**src/rtl/ram_arbiter.sv**
```systemverilog
// ram_arbiter: shares the single 16-bit SRAM port between port 0 (CPU) and port 1 (video/DMA).
// Latency: ack 1 cycle after req is sampled, read rdata/rvalid 3 cycles after; writes 1/cycle, reads 1 per 2 cycles.
// Backpressure: requesters hold req until ack; no grant from READ, a tie loser wins the next grant opportunity.
// Option: define RAM_ARB_FIXED_PRI_EN to make port 1 win every tie (round-robin otherwise).
module ram_arbiter #(
  parameter int ADDR_W = 16,
  parameter int DATA_W = 16
) (
  input  logic              CLK,
  input  logic              RST_N,
  input  logic              p0_req,
  input  logic              p0_we,
  input  logic [ADDR_W-1:0] p0_addr,
  input  logic [DATA_W-1:0] p0_wdata,
  output logic              p0_ack,
  output logic [DATA_W-1:0] p0_rdata,
  output logic              p0_rvalid,
  input  logic              p1_req,
  input  logic              p1_we,
  input  logic [ADDR_W-1:0] p1_addr,
  input  logic [DATA_W-1:0] p1_wdata,
  output logic              p1_ack,
  output logic [DATA_W-1:0] p1_rdata,
  output logic              p1_rvalid,
  output logic [ADDR_W-1:0] ram_address,
  output logic [DATA_W-1:0] ram_dataIn,
  output logic              ram_write,
  input  logic [DATA_W-1:0] ram_dataOut,
  output logic              busy
);

  typedef enum logic [1:0] {IDLE, WRITE, READ, READ_WAIT} state_t;

  state_t              state;
  logic                rd_port;     // port that owns the read in flight
`ifndef RAM_ARB_FIXED_PRI_EN
  logic                last_grant;  // most recent winner, loses the next tie
`endif
  logic                can_grant;
  logic                winner;
  logic                g_we;
  logic [ADDR_W-1:0]   g_addr;
  logic [DATA_W-1:0]   g_wdata;

  // The SRAM is still finishing a read capture in READ, so that is the only state that cannot grant.
  assign can_grant = (state != READ) && (p0_req || p1_req);

  // Pick the winning port and mux its request fields.
  always_comb begin
`ifdef RAM_ARB_FIXED_PRI_EN
    winner = p1_req;
`else
    if (p0_req && p1_req) begin
      winner = ~last_grant;
    end else begin
      winner = p1_req;
    end
`endif
    g_we    = winner ? p1_we    : p0_we;
    g_addr  = winner ? p1_addr  : p0_addr;
    g_wdata = winner ? p1_wdata : p0_wdata;
  end

  // Sequencer: grants, SRAM drive registers, read return and busy, all registered.
  always_ff @(posedge CLK or negedge RST_N) begin
    if (!RST_N) begin
      state       <= IDLE;
      rd_port     <= 1'b0;
`ifndef RAM_ARB_FIXED_PRI_EN
      last_grant  <= 1'b1;
`endif
      ram_address <= '0;
      ram_dataIn  <= '0;
      ram_write   <= 1'b0;
      p0_ack      <= 1'b0;
      p1_ack      <= 1'b0;
      p0_rvalid   <= 1'b0;
      p1_rvalid   <= 1'b0;
      p0_rdata    <= '0;
      p1_rdata    <= '0;
      busy        <= 1'b0;
    end else begin
      p0_ack    <= 1'b0;
      p1_ack    <= 1'b0;
      p0_rvalid <= 1'b0;
      p1_rvalid <= 1'b0;

      // ram_dataOut now holds the word captured at the end of READ.
      if (state == READ_WAIT) begin
        if (rd_port) begin
          p1_rdata  <= ram_dataOut;
          p1_rvalid <= 1'b1;
        end else begin
          p0_rdata  <= ram_dataOut;
          p0_rvalid <= 1'b1;
        end
      end

      if (can_grant) begin
        // Address, data and write strobe move together so write data never rides a read cycle.
        ram_address <= g_addr;
        ram_dataIn  <= g_wdata;
        ram_write   <= g_we;
`ifndef RAM_ARB_FIXED_PRI_EN
        last_grant  <= winner;
`endif
        p0_ack      <= ~winner;
        p1_ack      <= winner;
        if (!g_we) begin
          rd_port <= winner;
        end
        state <= g_we ? WRITE : READ;
        busy  <= 1'b1;
      end else begin
        ram_write <= 1'b0;
        if (state == READ) begin
          state <= READ_WAIT;
          busy  <= 1'b1;
        end else begin
          state <= IDLE;
          busy  <= 1'b0;
        end
      end
    end
  end

endmodule
```
**config.mk**
```make
export PLATFORM = asap7
export DESIGN_NAME = ram_arbiter
export DESIGN_NICKNAME = d
export VERILOG_FILES = /design/src/rtl/ram_arbiter.sv
export SDC_FILE = /design/constraint.sdc
export NUM_CORES = 1
export LEC_CHECK = 0
export BUFFER_PORTS_ARGS = -buffer_cell BUFx2_ASAP7_75t_R
export CORE_MARGIN = 2
export CORE_UTILIZATION = 35
export CORNER = TC
export CTS_CLUSTER_SIZE = 25
export DETAILED_ROUTE_END_ITERATION = 8
export GPL_TIMING_DRIVEN = 0
export HOLD_SLACK_MARGIN = 8.0
export PLACE_DENSITY = 0.74
export RECOVER_POWER = 100
export SETUP_SLACK_MARGIN = 20.0
export SLEW_MARGIN = 25
export SYNTH_ARGS = -nofsm -noshare
export SYNTH_HDL_FRONTEND = slang
export SYNTH_SLANG_ARGS = --single-unit
```
**constraint.sdc**
```tcl
# times in ps, capacitances in fF
create_clock -name CLK -period 630 [get_ports CLK]
set_input_delay 126 -clock CLK [delete_from_list [all_inputs] [get_ports CLK]]
set_output_delay 126 -clock CLK [all_outputs]
set_load 1 [all_outputs]
```
**asap7_excerpts/config.mk**
```make
# Some lines of asap7/config.mk
# A value set with ?= is a default, which the design's own settings replace.
export DONT_USE_CELLS          = *x1p*_ASAP7* *xp*_ASAP7*
export DONT_USE_CELLS          += SDF* ICG*
export IO_PLACER_H             ?= M4
export IO_PLACER_V             ?= M5
export PLACE_DENSITY ?= 0.60
export MIN_ROUTING_LAYER       ?= M2
export MIN_CLK_ROUTING_LAYER   ?= M4
export MAX_ROUTING_LAYER       ?= M7
```
**asap7_excerpts/tech.lef**
```lef
# Some lines of asap7/lef/asap7_tech_1x_201209.lef
LAYER M1
  TYPE ROUTING ;
  DIRECTION VERTICAL ;
  PITCH 0.036 ;
  WIDTH 0.018 ;
END M1
LAYER M2
  TYPE ROUTING ;
  DIRECTION HORIZONTAL ;
  WIDTH 0.018 ;
  PITCH 0.045 0.036 ;
END M2
LAYER M3
  TYPE ROUTING ;
  DIRECTION VERTICAL ;
  PITCH 0.036 ;
  WIDTH 0.018 ;
END M3
LAYER M4
  TYPE ROUTING ;
  DIRECTION HORIZONTAL ;
  PITCH 0.048 ;
  WIDTH 0.024 ;
END M4
LAYER M5
  TYPE ROUTING ;
  DIRECTION VERTICAL ;
  PITCH 0.048 ;
  WIDTH 0.024 ;
END M5
LAYER M6
  TYPE ROUTING ;
  DIRECTION HORIZONTAL ;
  PITCH 0.064 ;
  WIDTH 0.032 ;
END M6
LAYER M7
  TYPE ROUTING ;
  DIRECTION VERTICAL ;
  PITCH 0.064 ;
  WIDTH 0.032 ;
  TYPE ROUTING ;
  DIRECTION VERTICAL ;
END M7
# Some lines of asap7/lef/asap7sc7p5t_28_R_1x_220121a.lef
SITE asap7sc7p5t
  CLASS CORE ;
  SIZE 0.054 BY 0.270 ;
END asap7sc7p5t
```
**asap7_excerpts/setRC.tcl**
```tcl
# Some lines of asap7/setRC.tcl
# kohm/um and fF/um, for estimates until the routed wires are extracted.
set_layer_rc -layer M2 -resistance 4.62311E-02 -capacitance 1.84542E-01
set_layer_rc -layer M3 -resistance 3.63251E-02 -capacitance 1.53955E-01
set_layer_rc -layer M4 -resistance 2.03083E-02 -capacitance 1.89434E-01
set_layer_rc -layer M5 -resistance 1.93005E-02 -capacitance 1.71593E-01
set_layer_rc -layer M6 -resistance 1.18619E-02 -capacitance 1.76146E-01
set_layer_rc -layer M7 -resistance 1.25311E-02 -capacitance 1.47030E-01
set_wire_rc -signal -resistance 3.23151E-02 -capacitance 1.73323E-01
set_wire_rc -clock -resistance 5.13971E-02 -capacitance 1.44549E-01
```
**asap7_excerpts/cells.lib**
```liberty
/* Excerpt of the cell library that the flow read, with its values unchanged. It holds, for a
   selection of cell families, the type with the most total area after synthesis of the first run.
   It also covers part of the worst setup path after synthesis of the first run. Delay tables are
   given for some arcs of that path, cut to the rows and columns near its slews and loads. Of an
   arc's conditions, only those that set its delay on the path are kept. All files have the units
   and conditions of the first. Other cells, attributes and tables are omitted. */
/* asap7/lib/NLDM/asap7sc7p5t_AO_RVT_TT_nldm_211120.lib.gz */
library (asap7sc7p5t_AO_RVT_TT_nldm_211120) {
  delay_model : table_lookup;
  capacitive_load_unit (1,ff);
  leakage_power_unit : "1pW";
  time_unit : "1ps";
  voltage_unit : "1V";
  nom_temperature : 25;
  nom_voltage : 0.7;
  operating_conditions (PVT_0P7V_25C) {
    process : 1;
    temperature : 25;
    voltage : 0.7;
  }
  lu_table_template (delay_template_7x7_x1) {
    variable_1 : input_net_transition;
    variable_2 : total_output_net_capacitance;
  }
  cell (AO222x2_ASAP7_75t_R) {
    area : 0.17496;
    leakage_power () {
      value : 205.099;
    }
    pin (Y) {
      direction : output;
      function : "(A1 * A2) + (B1 * B2) + (C1 * C2)";
      max_capacitance : 92.16;
      timing () {
        related_pin : "C1";
        timing_sense : positive_unate;
        timing_type : combinational;
        when : "(A1 * !A2 * B1 * !B2 * C2)";
        cell_fall (delay_template_7x7_x1) {
          index_1 ("10, 20");
          index_2 ("1.44, 2.88");
          values ( \
            "40.8911, 45.2972", \
            "43.3995, 47.8079" \
          );
        }
      }
    }
    pin (A1) {
      direction : input;
      capacitance : 0.547959;
    }
    pin (A2) {
      direction : input;
      capacitance : 0.514666;
    }
    pin (B1) {
      direction : input;
      capacitance : 0.544398;
    }
    pin (B2) {
      direction : input;
      capacitance : 0.499046;
    }
    pin (C1) {
      direction : input;
      capacitance : 0.589144;
    }
    pin (C2) {
      direction : input;
      capacitance : 0.545787;
    }
  }
}
/* asap7/lib/NLDM/asap7sc7p5t_INVBUF_RVT_TT_nldm_220122.lib.gz */
library (asap7sc7p5t_INVBUF_RVT_TT_nldm_211120) {
  lu_table_template (delay_template_7x7_x1) {
    variable_1 : input_net_transition;
    variable_2 : total_output_net_capacitance;
  }
  cell (BUFx4f_ASAP7_75t_R) {
    area : 0.11664;
    pin (Y) {
      direction : output;
      function : "A";
      max_capacitance : 184.32;
      timing () {
        related_pin : "A";
        timing_sense : positive_unate;
        timing_type : combinational;
        cell_fall (delay_template_7x7_x1) {
          index_1 ("20, 40, 80");
          index_2 ("5.76, 11.52");
          values ( \
            "25.9408, 31.1485", \
            "32.2832, 37.5894", \
            "41.0096, 46.4767" \
          );
        }
      }
    }
    pin (A) {
      direction : input;
      capacitance : 1.00419;
    }
  }
  cell (INVx1_ASAP7_75t_R) {
    area : 0.04374;
    leakage_power () {
      value : 51.1588;
    }
    pin (Y) {
      direction : output;
      function : "!A";
      max_capacitance : 46.08;
    }
    pin (A) {
      direction : input;
      capacitance : 0.619928;
    }
  }
  cell (INVx2_ASAP7_75t_R) {
    area : 0.05832;
    pin (Y) {
      direction : output;
      function : "!A";
      max_capacitance : 92.16;
      timing () {
        related_pin : "A";
        timing_sense : negative_unate;
        timing_type : combinational;
        cell_rise (delay_template_7x7_x1) {
          index_1 ("5, 10, 20");
          index_2 ("1.44, 2.88");
          values ( \
            "6.49347, 9.41474", \
            "8.27935, 11.1874", \
            "11.0707, 14.8192" \
          );
        }
      }
    }
    pin (A) {
      direction : input;
      capacitance : 1.19281;
    }
  }
}
/* asap7/lib/NLDM/asap7sc7p5t_OA_RVT_TT_nldm_211120.lib.gz */
library (asap7sc7p5t_OA_RVT_TT_nldm_211120) {
  lu_table_template (delay_template_7x7_x1) {
    variable_1 : input_net_transition;
    variable_2 : total_output_net_capacitance;
  }
  cell (OA21x2_ASAP7_75t_R) {
    area : 0.10206;
    pin (Y) {
      direction : output;
      function : "(A1 * B) + (A2 * B)";
      max_capacitance : 92.16;
      timing () {
        related_pin : "A2";
        timing_sense : positive_unate;
        timing_type : combinational;
        cell_rise (delay_template_7x7_x1) {
          index_1 ("5, 10");
          index_2 ("2.88, 5.76");
          values ( \
            "24.1613, 30.5242", \
            "25.6327, 31.9927" \
          );
        }
      }
    }
    pin (A1) {
      direction : input;
      capacitance : 0.554684;
    }
    pin (A2) {
      direction : input;
      capacitance : 0.584891;
    }
    pin (B) {
      direction : input;
      capacitance : 0.572654;
    }
  }
}
/* asap7/lib/NLDM/asap7sc7p5t_SEQ_RVT_TT_nldm_220123.lib */
library (asap7sc7p5t_SEQ_RVT_TT_nldm_220123) {
  cell (DFFASRHQNx1_ASAP7_75t_R) {
    area : 0.37908;
    leakage_power () {
      value : 288.555;
    }
    pin (QN) {
      direction : output;
      function : "IQN";
      max_capacitance : 46.08;
    }
    pin (CLK) {
      direction : input;
      capacitance : 0.462899;
    }
    pin (D) {
      direction : input;
      capacitance : 0.561679;
    }
    pin (RESETN) {
      direction : input;
      capacitance : 0.73979;
    }
    pin (SETN) {
      direction : input;
      capacitance : 1.07945;
    }
    ff (IQN,IQNN) {
      clear : "!SETN";
      clocked_on : "CLK";
      next_state : "!D";
      preset : "!RESETN";
    }
  }
}
/* asap7/lib/NLDM/asap7sc7p5t_SIMPLE_RVT_TT_nldm_211120.lib.gz */
library (asap7sc7p5t_SIMPLE_RVT_TT_nldm_211120) {
  lu_table_template (delay_template_7x7_x1) {
    variable_1 : input_net_transition;
    variable_2 : total_output_net_capacitance;
  }
  cell (NOR2x2_ASAP7_75t_R) {
    area : 0.1458;
    pin (Y) {
      direction : output;
      function : "(!A * !B)";
      max_capacitance : 92.16;
      timing () {
        related_pin : "B";
        timing_sense : negative_unate;
        timing_type : combinational;
        cell_fall (delay_template_7x7_x1) {
          index_1 ("20, 40");
          index_2 ("1.44, 2.88, 5.76");
          values ( \
            "11.8038, 14.945, 20.0166", \
            "15.4181, 19.7415, 26.3428" \
          );
        }
      }
    }
    pin (A) {
      direction : input;
      capacitance : 1.93079;
    }
    pin (B) {
      direction : input;
      capacitance : 2.05083;
    }
  }
}
```
# Word-level counts from Yosys, hierarchy flattened
# Index checks and enable logic that the tools add are counted.
[totals]
ff_bits = 74
latchBits = 0
ramBits = 0
mem_bits_ro = 0
in_bits = 86
output_inout_bits = 70
elab_cells = 42
mem_count = 0
[classes]
add_sub_neg = 0
n_mul = 0
div_mod_pow = 0
n_lt_le_gt_ge = 0
eq_ne = 3
shift = 0
n_mux = 16
bitwise = 4
n_reduce_logical = 6
[op_table]
columns = ["op", "count"]
rows = [
  ["$mux W16", 2],
  ["$mux W1", 11],
  ["$mux W2", 3],
  ["$reduce_and A2 Y1", 3],
  ["$eq A2 B2 Y1 const B", 2],
  ["$not A1 Y1", 4],
  ["$logic_and A1 B1 Y1", 2],
  ["$ne A2 B2 Y1 const B", 1],
  ["$logic_or A1 B1 Y1", 1],
]

# Logic depth before layout (Yosys ltp)
# Gate-level depths: netlist of the first run.
[logic_depth]
word_depth = 5
depth_mapped = 6
ltp_nobuf = 4

# Worst setup path before layout of the first run
# No wires, ideal clock.
[synth_path]
path_kind = "input port to flip-flop"
startpoint = "input port p0_req"
endpoint = "register ram_address[0]"
setup_time_ps = 8.5
t_arrival_ps = 248.0
required_time_ps = 621.5
path_slack_ps = 373.5
cell_stages = 5
path_buffers = 1
path_cell_list = "INVx2 -> OA21x2 -> NOR2x2 -> BUFx4f -> AO222x2"
[synth_via]
elab_chain_cells = 3
word_cells_on_any_way = 5
cone_classes = "mux: 2; reduce/logical: 3"
[synth_rtl]
columns = ["element", "line", "text"]
rows = [
  ["from (decl)", "11", "input logic p0_req,"],
  ["$logic_and A1 B1 Y1", "53", "if (p0_req && p1_req) begin"],
  ["$mux W1", "53", ""],
  ["$mux W16", "60", "g_addr = winner ? p1_addr : p0_addr;"],
  ["to (signal assigned)", "101", "ram_address <= g_addr;"],
  ["to (decl)", "25", "output logic [ADDR_W-1:0] ram_address,"],
]
# Several ways; a longest one is shown, not always the timed one.
# A chain may end at the register's enable or synchronous reset.

# Cells and area after synthesis of the first run, for the excerpt's cell types
[synth_cells_by_type]
columns = ["cell_type", "count", "total_area_um2"]
rows = [
  ["DFFASRHQNx1", 74, 28.052],
  ["AO222x2", 32, 5.599],
  ["INVx1", 73, 3.193],
  ["BUFx4f", 4, 0.467],
  ["OA21x2", 4, 0.408],
  ["INVx2", 3, 0.175],
  ["NOR2x2", 1, 0.146],
  ["other types (17)", 91, 8.500],
  ["total", 282, 46.539],
]

# Slew, load and delay along the worst setup path after synthesis of the first run
# No wires, ideal clock.
[synth_launch]
path_kind = "input port to flip-flop"
input_arrival_ps = 126.0
[synth_path_arcs]
columns = ["cell_type", "arc", "edge_in_out", "input_slew_ps", "fanout", "output_load_fF", "arc_delay_ps"]
rows = [
  ["INVx2", "A->Y", "fall->rise", 0.0, 3, 2.05, 6.0],
  ["OA21x2", "A2->Y", "rise->rise", 9.7, 3, 3.59, 27.1],
  ["NOR2x2", "B->Y", "rise->fall", 21.9, 7, 5.56, 20.3],
  ["BUFx4f", "A->Y", "fall->fall", 30.0, 10, 5.88, 29.2],
  ["AO222x2", "C1->Y", "fall->fall", 15.0, 1, 0.56, 39.4],
]
[synth_path_end]
t_arrival_ps = 248.0
required_time_ps = 621.5
path_slack_ps = 373.5

==> flow_metrics.py, run 1 <==
metrics = {
    "outcome": {
        "status": "finished clean",
    },
    "die": {
        "initial_core_util_pct": 35.85,
        "coreArea_um2": 129.8,
        "dieArea_um2": 241.2,
        "fp.dieH_um": 15.53,
        "io_pins": 156,
        "die_w_um": 15.53,
        "rows": 42,
    },
    "layout": {
        "utilization_pct": 50.17,
        "drive_gt1_share_pct": 46.78,
        "area_growth_syn_to_layout_pct": 39.94,
        "n_antenna_cell": 0,
        "fin_nets": 609,
    },
    "timing": {
        "setup_violations": 0,
        "final_max_slew_viol_count": 0,
        "hold_viol_final": 0,
        "worst_slew_pin_slew_ps": 144.2,
        "min_period_over_period_pct": 48.65,
        "slew-limit-headroom_pct": 54.94,
        "finClkSkew_ps": 3.838,
        "rsz0062_at_grt": "no",
        "tns_ps": 0,
        "max_clock_freq_mhz": 3263,
        "min_period_ps": 306.5,
    },
    "logic_synthesis": {
        "netlist_area_um2": 46.54,
        "syn_inst": 282,
        "ys_types": 24,
        "ys_top_cells_by_area": "DFFASRHQNx1, AO222x2, INVx1",
        "async_flop_share_pct": 100.0,
        "yosys_register_bits": 74,
        "synth_most_common_cell": "DFFASRHQNx1",
        "synth_commonest_cells": "DFFASRHQNx1, INVx1, AO21x1",
        "synth_top_area_share_pct": 60.28,
        "syn_area_per_cell_um2": 0.1650,
        "yosysSeqAreaShare_pct": 60.28,
        "yosys_warnings": 1,
        "ys.flop_type": "DFFASRHQNx1",
        "synth_top_area_cell": "DFFASRHQNx1",
    },
    "global_routing": {
        "use_m2_pct": 11.79,
        "grt_first_pass_wirelength_mm": 1.931,
        "grt_pass1_vias": 3596,
        "use_m4_pct": 3.886,
        "gr-total-overflow": 0,
        "grt_max_degree": 75,
        "grt_busiest_layer": "M3",
        "grtUsagem3_pct": 11.80,
        "grtUsageTotal_pct": 6.388,
    },
    "detailed_routing": {
        "drtAntennaViolNets": 0,
        "viasPerCell": 5.886,
        "drc": 0,
        "dr.pass1.iters": 4,
        "via_count": 3602,
        "post_drt_wl_per_cell_um": 2.069,
        "dr.first_iter.drc_count": 71,
        "routed_wl_mm": 1.266,
    },
    "placed_design": {
        "place_hpwl_mm": 1.006,
        "io_buffers": 155,
        "place_congestion": 0.5528,
    },
    "clock_network": {
        "hold_buffers": 0,
        "cts_htree_levels": 3,
        "cts_inserted_buffers": 9,
        "cts_setup_buffers": 0,
        "cts_tree": "done",
        "clk_latency_ps": 63,
        "clkSinkCount": 74,
        "ctsResizeCount": 0,
        "clk_pin_slew_worst_paths_ps": 23,
        "cts_root_buf": "BUFx4",
        "clockBufferDepth": 2,
    },
    "critical_path": {
        "crit_fanout": 31,
        "cp.arrival_ps": 358,
        "worstPathRequired_ps": 682,
        "worstSetupPathType": "input port to async pin",
        "cp-end-kind": "async pin",
        "cp-start-kind": "input port",
    },
    "pwr": {
        "p_leak_nw": 40.44,
        "irDropWorstVdd_uv": 2347,
        "cellPowerDensity_nw_per_um2": 10490,
    },
    "run": {
        "cap_violations": 0,
    },
    "hold_path": {
        "hp-class": "input port to async pin",
    },
}
-- path summary, 6_finish.rpt --
kind | startpoint | endpoint | slack [ps] | depth (start not counted)
max in group CLK | p0_rdata[11] | p0_rdata[11] | 340 | 2
min in group CLK | last_grant | last_grant | 70 | 1
max reg2reg | state[0] | p1_rdata[5] | 353 | 4
min reg2reg | last_grant | last_grant | 70 | 1
min | RST_N | p1_rdata[7] | 66 | 1
max | RST_N | last_grant | 324 | 3
-- flip-flops by register name, summed over array words and instances, names as in the netlist --
name,flops
p0_rdata,16
p0_rvalid,1
p1_ack,1
last_grant,1
rd_port,1
state,2
ram_address,16
p0_ack,1
busy,1
p1_rdata,16
ram_write,1
ram_dataIn,16
p1_rvalid,1
-- cell usage in the layout, fill, tap and decap left out, drive strengths merged --
cell type  synthesis  final
NAND2              1      1
OA211              1      1
AND3               1      1
OAI21              3      3
BUF               16    189
NOR2              16     16
AND2              18     18
AOI21              1      1
TIEHI              1     74
OR3                2      2
OA21               4      4
AO222             32     32
OR2                1      1
OR4                1      1
DFFASRHQN         74     74
INV               76     76
OAI22              1      1
AO21              33     33
-- critical path: stages --
cell	delay, ps
BUFx2	42
BUFx2	82
BUFx2	86
-- power by group --
| part | leakage [nW] | switching [mW] | internal, mW |
|---|---|---|---|
| Clock | 2.54 | 0.0455 | 0.0577 |
| Combinational | 25.2 | 0.148 | 0.170 |
| Sequential | 12.7 | 0.0300 | 0.233 |
-- per-stage QoR --
stage | instance area (um2) | power (mW) | hold WS, ps | worst slack [ps] | cells
after floorplan | 49.73 | 0.4822 | 65.05 | 373.5 | 355
after global placement | 63.48 | 0.5918 | 68.08 | 310.8 | 594
after detailed placement | 63.50 | 0.5965 | 69.74 | 334.3 | 594
after CTS | 65.49 | 0.6987 | 69.10 | 337.2 | 610
after global routing | 65.13 | 0.7134 | 62.06 | 317.1 | 612
final | 65.13 | 0.6833 | 66.20 | 323.5 | 612
-- logic make-up after synthesis --
family / count (synthesis) / share of synthesized area, %
AO/OA/AOI/OAI: 75 / 20.68
AND/OR/NAND/NOR: 40 / 7.832
other: 1 / 0.09398
buffers and inverters: 92 / 11.12
flip-flops: 74 / 60.28
-- metal layers --
layer / vias up / routed length, um
M6: 2 / 0
M4: 109 / 149
M3: 239 / 561
M2: 1908 / 429
M1: 1342 / -
M7: - / 0
M5: 2 / 125
-- cell type report --
type | count | area (um2)
sequential | 74 | 28.05
tap | 84 | 2.449
buffer | 16 | 1.458
fill | 697 | 64.69
tie | 74 | 3.237
multi-input combinational | 115 | 13.14
timing repair buffer | 157 | 11.45
clock buffer | 16 | 1.997
inverter | 76 | 3.353
Power figures use the tool's default switching activity.
==> run 2: changes to the inputs <==
--- a/config.mk
+++ b/config.mk
@@ -13,7 +13,7 @@
 export DETAILED_ROUTE_END_ITERATION = 8
 export GPL_TIMING_DRIVEN = 0
 export HOLD_SLACK_MARGIN = 8.0
-export PLACE_DENSITY = 0.74
+export PLACE_DENSITY = 0.76
 export RECOVER_POWER = 100
 export SETUP_SLACK_MARGIN = 20.0
 export SLEW_MARGIN = 25
==> constraint.sdc (replaced) <==
# times in ps, capacitances in fF
create_clock -name CLK -period 280 [get_ports CLK]
set_input_delay 56 -clock CLK [delete_from_list [all_inputs] [get_ports CLK]]
set_output_delay 56 -clock CLK [all_outputs]
set_load 1 [all_outputs]
==> run 2 against run 1 <==
Effect of this change: clock skew down 0.38 ps; sequential share of layout area down 0.19 points; final cell count up 1.1%; flip-flop and latch count unchanged; critical path type is now register to register; critical endpoint is now p1_rdata[5]; largest cell class unchanged; largest power group unchanged.
==> flow_metrics.py, run 2 (same netlist as run 1, synthesis figures left out) <==
metrics = {
    "timing": {
        "slew-limit-headroom_pct": 56.80,
        "rsz0062_at_grt": "no",
        "final_max_slew_viol_count": 0,
        "hold_viol_final": 0,
        "tns_ps": 0,
        "finClkSkew_ps": 3.456,
        "min_period_over_period_pct": 91.15,
        "max_clock_freq_mhz": 3918,
        "worst_slew_pin_slew_ps": 138.3,
        "setup_violations": 0,
        "min_period_ps": 255.2,
    },
    "critical_path": {
        "cp.arrival_ps": 300,
        "worstSetupPathType": "register to register",
        "cp-start-kind": "register",
        "crit_fanout": 10,
        "cp-end-kind": "register",
        "worstPathRequired_ps": 324,
    },
    "global_routing": {
        "grt_max_degree": 75,
        "grt_first_pass_wirelength_mm": 1.941,
        "grt_pass1_vias": 3555,
        "gr-total-overflow": 0,
        "grtUsageTotal_pct": 6.359,
    },
    "pwr": {
        "power_mw": 1.516,
        "p_leak_nw": 40.60,
        "irDropWorstVdd_uv": 6391,
        "cellPowerDensity_nw_per_um2": 23170,
    },
    "clock_network": {
        "clkSinkCount": 74,
        "cts_root_buf": "BUFx4",
        "cts_setup_buffers": 0,
        "cts_inserted_buffers": 9,
        "cts_tree": "done",
        "cts_htree_levels": 3,
        "clockBufferDepth": 2,
        "clk_latency_ps": 61,
        "clk_pin_slew_worst_paths_ps": 23,
    },
    "layout": {
        "n_antenna_cell": 0,
        "fin_nets": 616,
        "drive_gt1_share_pct": 47.66,
        "fill_cells": 700,
        "final_cell_mix": "BUFx2, DFFASRHQNx1, TIEHIx1",
        "layout_commonest_cell": "BUFx2",
        "area_growth_syn_to_layout_pct": 40.57,
    },
    "placed_design": {
        "place_hpwl_mm": 1.003,
        "place_congestion": 0.5598,
        "io_buffers": 155,
    },
    "detailed_routing": {
        "dr.pass1.iters": 4,
        "drtAntennaViolNets": 0,
        "dr.first_iter.drc_count": 143,
        "drc": 0,
        "via_count": 3699,
        "viasPerCell": 5.976,
        "routed_wl_mm": 1.286,
        "post_drt_wl_per_cell_um": 2.078,
    },
    "outcome": {
        "status": "finished clean",
    },
    "die": {
        "die_w_um": 15.53,
        "coreArea_um2": 129.8,
        "rows": 42,
        "io_pins": 156,
        "initial_core_util_pct": 35.85,
        "fp.dieH_um": 15.53,
        "dieArea_um2": 241.2,
    },
    "hold_path": {
        "hp-class": "input port to register",
    },
    "run": {
        "cap_violations": 0,
    },
}
-- run 2: area by class of cell --
| type | instances | area [um2] | share of cell area, % |
|---|---|---|---|
| clock buffer | 15 | 1.618 | 2.474 |
| timing repair buffer | 164 | 11.96 | 18.28 |
| tie | 74 | 3.237 | 4.948 |
| multi-input combinational | 115 | 13.14 | 20.08 |
| inverter | 76 | 3.368 | 5.148 |
| clock inverter | 1 | 0.07290 | 0.1114 |
| sequential | 74 | 28.05 | 42.88 |
| buffer | 16 | 1.531 | 2.340 |
| tap | 84 | 2.449 | 3.744 |
-- run 2: per-stage QoR --
step	hold slack (ps)	std cells	util [%]	area (um2)	setup WS [ps]
2_1_floorplan	29.33	355	-	49.73	65.28
6_report	13.54	619	50.39	65.42	24.77
4_1_cts	11.07	610	50.21	65.19	34.29
3_5_place_dp	69.08	594	48.91	63.50	40.07
5_1_grt	8.802	619	50.39	65.42	13.36
3_3_place_gp	68.01	594	48.90	63.48	30.30
-- run 2: critical path, cell delays in order (launching register included) --
cell and delay [ps]:
DFFASRHQNx1 79, OR3x1 61, INVx2 34, BUFx3 35
OA21x2 26
-- run 2: path summary, 6_finish.rpt --
check	slack [ps]	cells after the start	startpoint	endpoint
hold reg to reg	69	1	last_grant	last_grant
min in group asynchronous	25	3	RST_N	p0_rvalid
setup / recovery	25	4	state[0]	p1_rdata[5]
max in group asynchronous	117	4	RST_N	last_grant
setup reg to reg	25	4	state[0]	p1_rdata[5]
hold / removal	14	2	ram_dataOut[12]	p1_rdata[12]
-- run 2: power by group --
group,internal [mW],total [mW],switching (mW)
registers,0.523,0.590,0.0671
logic,0.385,0.720,0.335
clock network,0.103,0.205,0.102
-- run 2: routing by layer --
layer / routed length (um) / up-vias / part of all wire (%) / track usage (%)
M2: 444 / 1966 / 35 / 12.25
M5: 109 / 4 / 8.5 / 3.681
M6: 0 / 2 / 0 / 0
M1: - / 1356 / - / -
M4: 161 / 97 / 13 / 3.903
M7: 0 / - / 0 / 0
M3: 570 / 274 / 44 / 11.73
-- run 2: timing repair --
action | 4_1_cts | 5_1_grt
endpoints found under the hold margin | 0 | 22
resized for setup | 0 | 0
hold buffers | 0 | 7
==> run 3: changes to the inputs <==
--- a/config.mk
+++ b/config.mk
@@ -6,17 +6,19 @@
 export NUM_CORES = 1
 export LEC_CHECK = 0
 export BUFFER_PORTS_ARGS = -buffer_cell BUFx2_ASAP7_75t_R
+export CELL_PAD_IN_SITES_DETAIL_PLACEMENT = 1
+export CELL_PAD_IN_SITES_GLOBAL_PLACEMENT = 1
 export CORE_MARGIN = 2
-export CORE_UTILIZATION = 35
+export CORE_UTILIZATION = 34
 export CORNER = TC
 export CTS_CLUSTER_SIZE = 25
 export DETAILED_ROUTE_END_ITERATION = 8
 export GPL_TIMING_DRIVEN = 0
 export HOLD_SLACK_MARGIN = 8.0
-export PLACE_DENSITY = 0.76
+export PLACE_DENSITY = 0.89
 export RECOVER_POWER = 100
 export SETUP_SLACK_MARGIN = 20.0
-export SLEW_MARGIN = 25
+export SLEW_MARGIN = 20
 export SYNTH_ARGS = -nofsm -noshare
 export SYNTH_HDL_FRONTEND = slang
 export SYNTH_SLANG_ARGS = --single-unit
==> run 3 against run 2 <==
Effect of this change: total power grew 1.5%; die area rose by 2.2%; routed wire length up 6.8%; utilization down 0.61 points; worst hold slack worse by 0.31 ps; register-to-register slack gained 3 ps; combinational power barely moved.
==> flow_metrics.py, run 3 (same netlist as run 1, synthesis figures left out) <==
metrics = {
    "outcome": {
        "status": "finished clean",
    },
    "detailed_routing": {
        "via_count": 3635,
        "dr.first_iter.drc_count": 99,
        "viasPerCell": 5.911,
        "drc": 0,
        "post_drt_wl_per_cell_um": 2.233,
        "drtAntennaViolNets": 0,
        "dr.pass1.iters": 4,
        "routed_wl_mm": 1.373,
    },
    "clock_network": {
        "cts_root_buf": "BUFx4",
        "clockBufferDepth": 2,
        "clkSinkCount": 74,
        "clk_latency_ps": 62,
        "cts_tree": "done",
        "ctsResizeCount": 0,
        "clk_pin_slew_worst_paths_ps": 23,
        "cts_inserted_buffers": 9,
        "cts_htree_levels": 3,
    },
    "timing": {
        "tns_ps": 0,
        "max_clock_freq_mhz": 3963,
        "slew-limit-headroom_pct": 59.20,
        "worst_slew_pin_slew_ps": 130.6,
        "setup_violations": 0,
        "min_period_over_period_pct": 90.13,
        "finClkSkew_ps": 3.777,
        "hold_viol_final": 0,
        "final_max_slew_viol_count": 0,
        "min_period_ps": 252.4,
        "rsz0062_at_grt": "no",
    },
    "die": {
        "dieArea_um2": 246.5,
        "die_w_um": 15.70,
        "io_pins": 156,
        "rows": 42,
        "coreArea_um2": 131.7,
        "fp.dieH_um": 15.70,
        "initial_core_util_pct": 35.35,
    },
    "global_routing": {
        "gr-total-overflow": 0,
        "grt_max_degree": 34,
        "grt_first_pass_wirelength_mm": 2.071,
        "grt_pass1_vias": 3738,
        "grtUsageTotal_pct": 6.761,
    },
    "critical_path": {
        "crit_start": "state[0]",
        "crit_family": "flip-flops",
        "r2r_cells": 4,
        "cp_num_cells": 4,
        "r2r-end": "p1_rdata[5]",
        "rrSetupSlack_ps": 28,
        "crit_fanout": 10,
        "crit_path_max_incr_delay_ps": 80,
        "worst-path-buf-inv": 2,
        "cp.arrival_ps": 298,
        "cp-start-kind": "register",
        "cp_slowest_cell": "DFFASRHQNx1",
        "worstPathRequired_ps": 326,
        "worstSetupPathType": "register to register",
        "cp-end-kind": "register",
        "worstPathCellList": "OR3x1 -> INVx2 -> BUFx3 -> OA21x2",
        "r2r_start": "state[0]",
        "cp-endpoint": "p1_rdata[5]",
    },
    "layout": {
        "multi_input_area_um2": 13.14,
        "fill_cells": 929,
        "final_cell_mix": "BUFx2, DFFASRHQNx1, TIEHIx1",
        "utilization_pct": 49.78,
        "n_antenna_cell": 0,
        "seq_area_um2": 28.05,
        "drive_gt1_share_pct": 47.27,
        "layout_commonest_cell": "BUFx2",
        "fin_nets": 612,
        "area_growth_syn_to_layout_pct": 40.82,
    },
    "pwr": {
        "p_leak_nw": 41.03,
        "cellPowerDensity_nw_per_um2": 23480,
        "irDropWorstVdd_uv": 5506,
    },
    "hold_path": {
        "hp-class": "input port to register",
    },
    "run": {
        "cap_violations": 0,
    },
    "placed_design": {
        "place_congestion": 0.5462,
        "place_hpwl_mm": 1.142,
        "io_buffers": 155,
    },
}
[run 3: worst register-to-register path: stages (launching register included)]
cell	delay, ps
DFFASRHQNx1	80
OR3x1	62
INVx2	34
BUFx3	35
OA21x2	27
[run 3: worst min-delay path by stage]
stage                               start      endpoint  cells past startpoint  slack (ps)
after floorplan                     RST_N    last_grant                      0          29
after detailed placement            RST_N   p1_rdata[7]                      1          62
after global routing       ram_dataOut[4]   p1_rdata[4]                      2           9
after CTS                 ram_dataOut[13]  p1_rdata[13]                      2          12
after global placement         last_grant    last_grant                      1          68
final                      ram_dataOut[6]   p1_rdata[6]                      2          13
[run 3: power breakdown]
part / internal, mW / switching (mW) / leakage [nW]
sequential: 0.523 / 0.0688 / 12.7
combinational: 0.383 / 0.337 / 25.9
clock: 0.125 / 0.101 / 2.44
total: 1.03 / 0.507 / 41.0
[run 3: cell type report]
| class | instances | area share [%] |
|---|---|---|
| plain buffers | 16 | 2.225 |
| clock buffers | 16 | 2.937 |
| inverters | 76 | 5.139 |
| multi-input cells | 115 | 20.04 |
| flip-flops and latches | 74 | 42.80 |
| well taps | 84 | 3.737 |
| tie cells | 74 | 4.939 |
| repair buffers | 160 | 18.18 |
[run 3: repair_timing]
action	in CTS	in global routing
hold buffers	3	0
endpoints found under the hold margin	16	0
setup buffers	0	0
[run 3: metrics by stage]
| step | worst slack (ps) | hold WS (ps) | area [um2] | std cells | total power, mW |
|---|---|---|---|---|---|
| 4_1_cts | 35.78 | 11.79 | 66.28 | 615 | 1.578 |
| 3_3_place_gp | 28.10 | 67.94 | 63.48 | 594 | 1.332 |
| 5_1_grt | 14.85 | 8.857 | 65.54 | 615 | 1.609 |
| 2_1_floorplan | 65.28 | 29.33 | 49.73 | 355 | 1.085 |
| 3_5_place_dp | 40.01 | 61.66 | 64.14 | 596 | 1.353 |
| 6_report | 27.64 | 13.23 | 65.54 | 615 | 1.539 |
[run 3: layer usage]
layer  wire (um)  global-route usage [%]
M2           454                   12.44
M3           615                   12.68
M4           186                   4.574
M5           117                   3.799
M6             0                       0
M7             0                       0
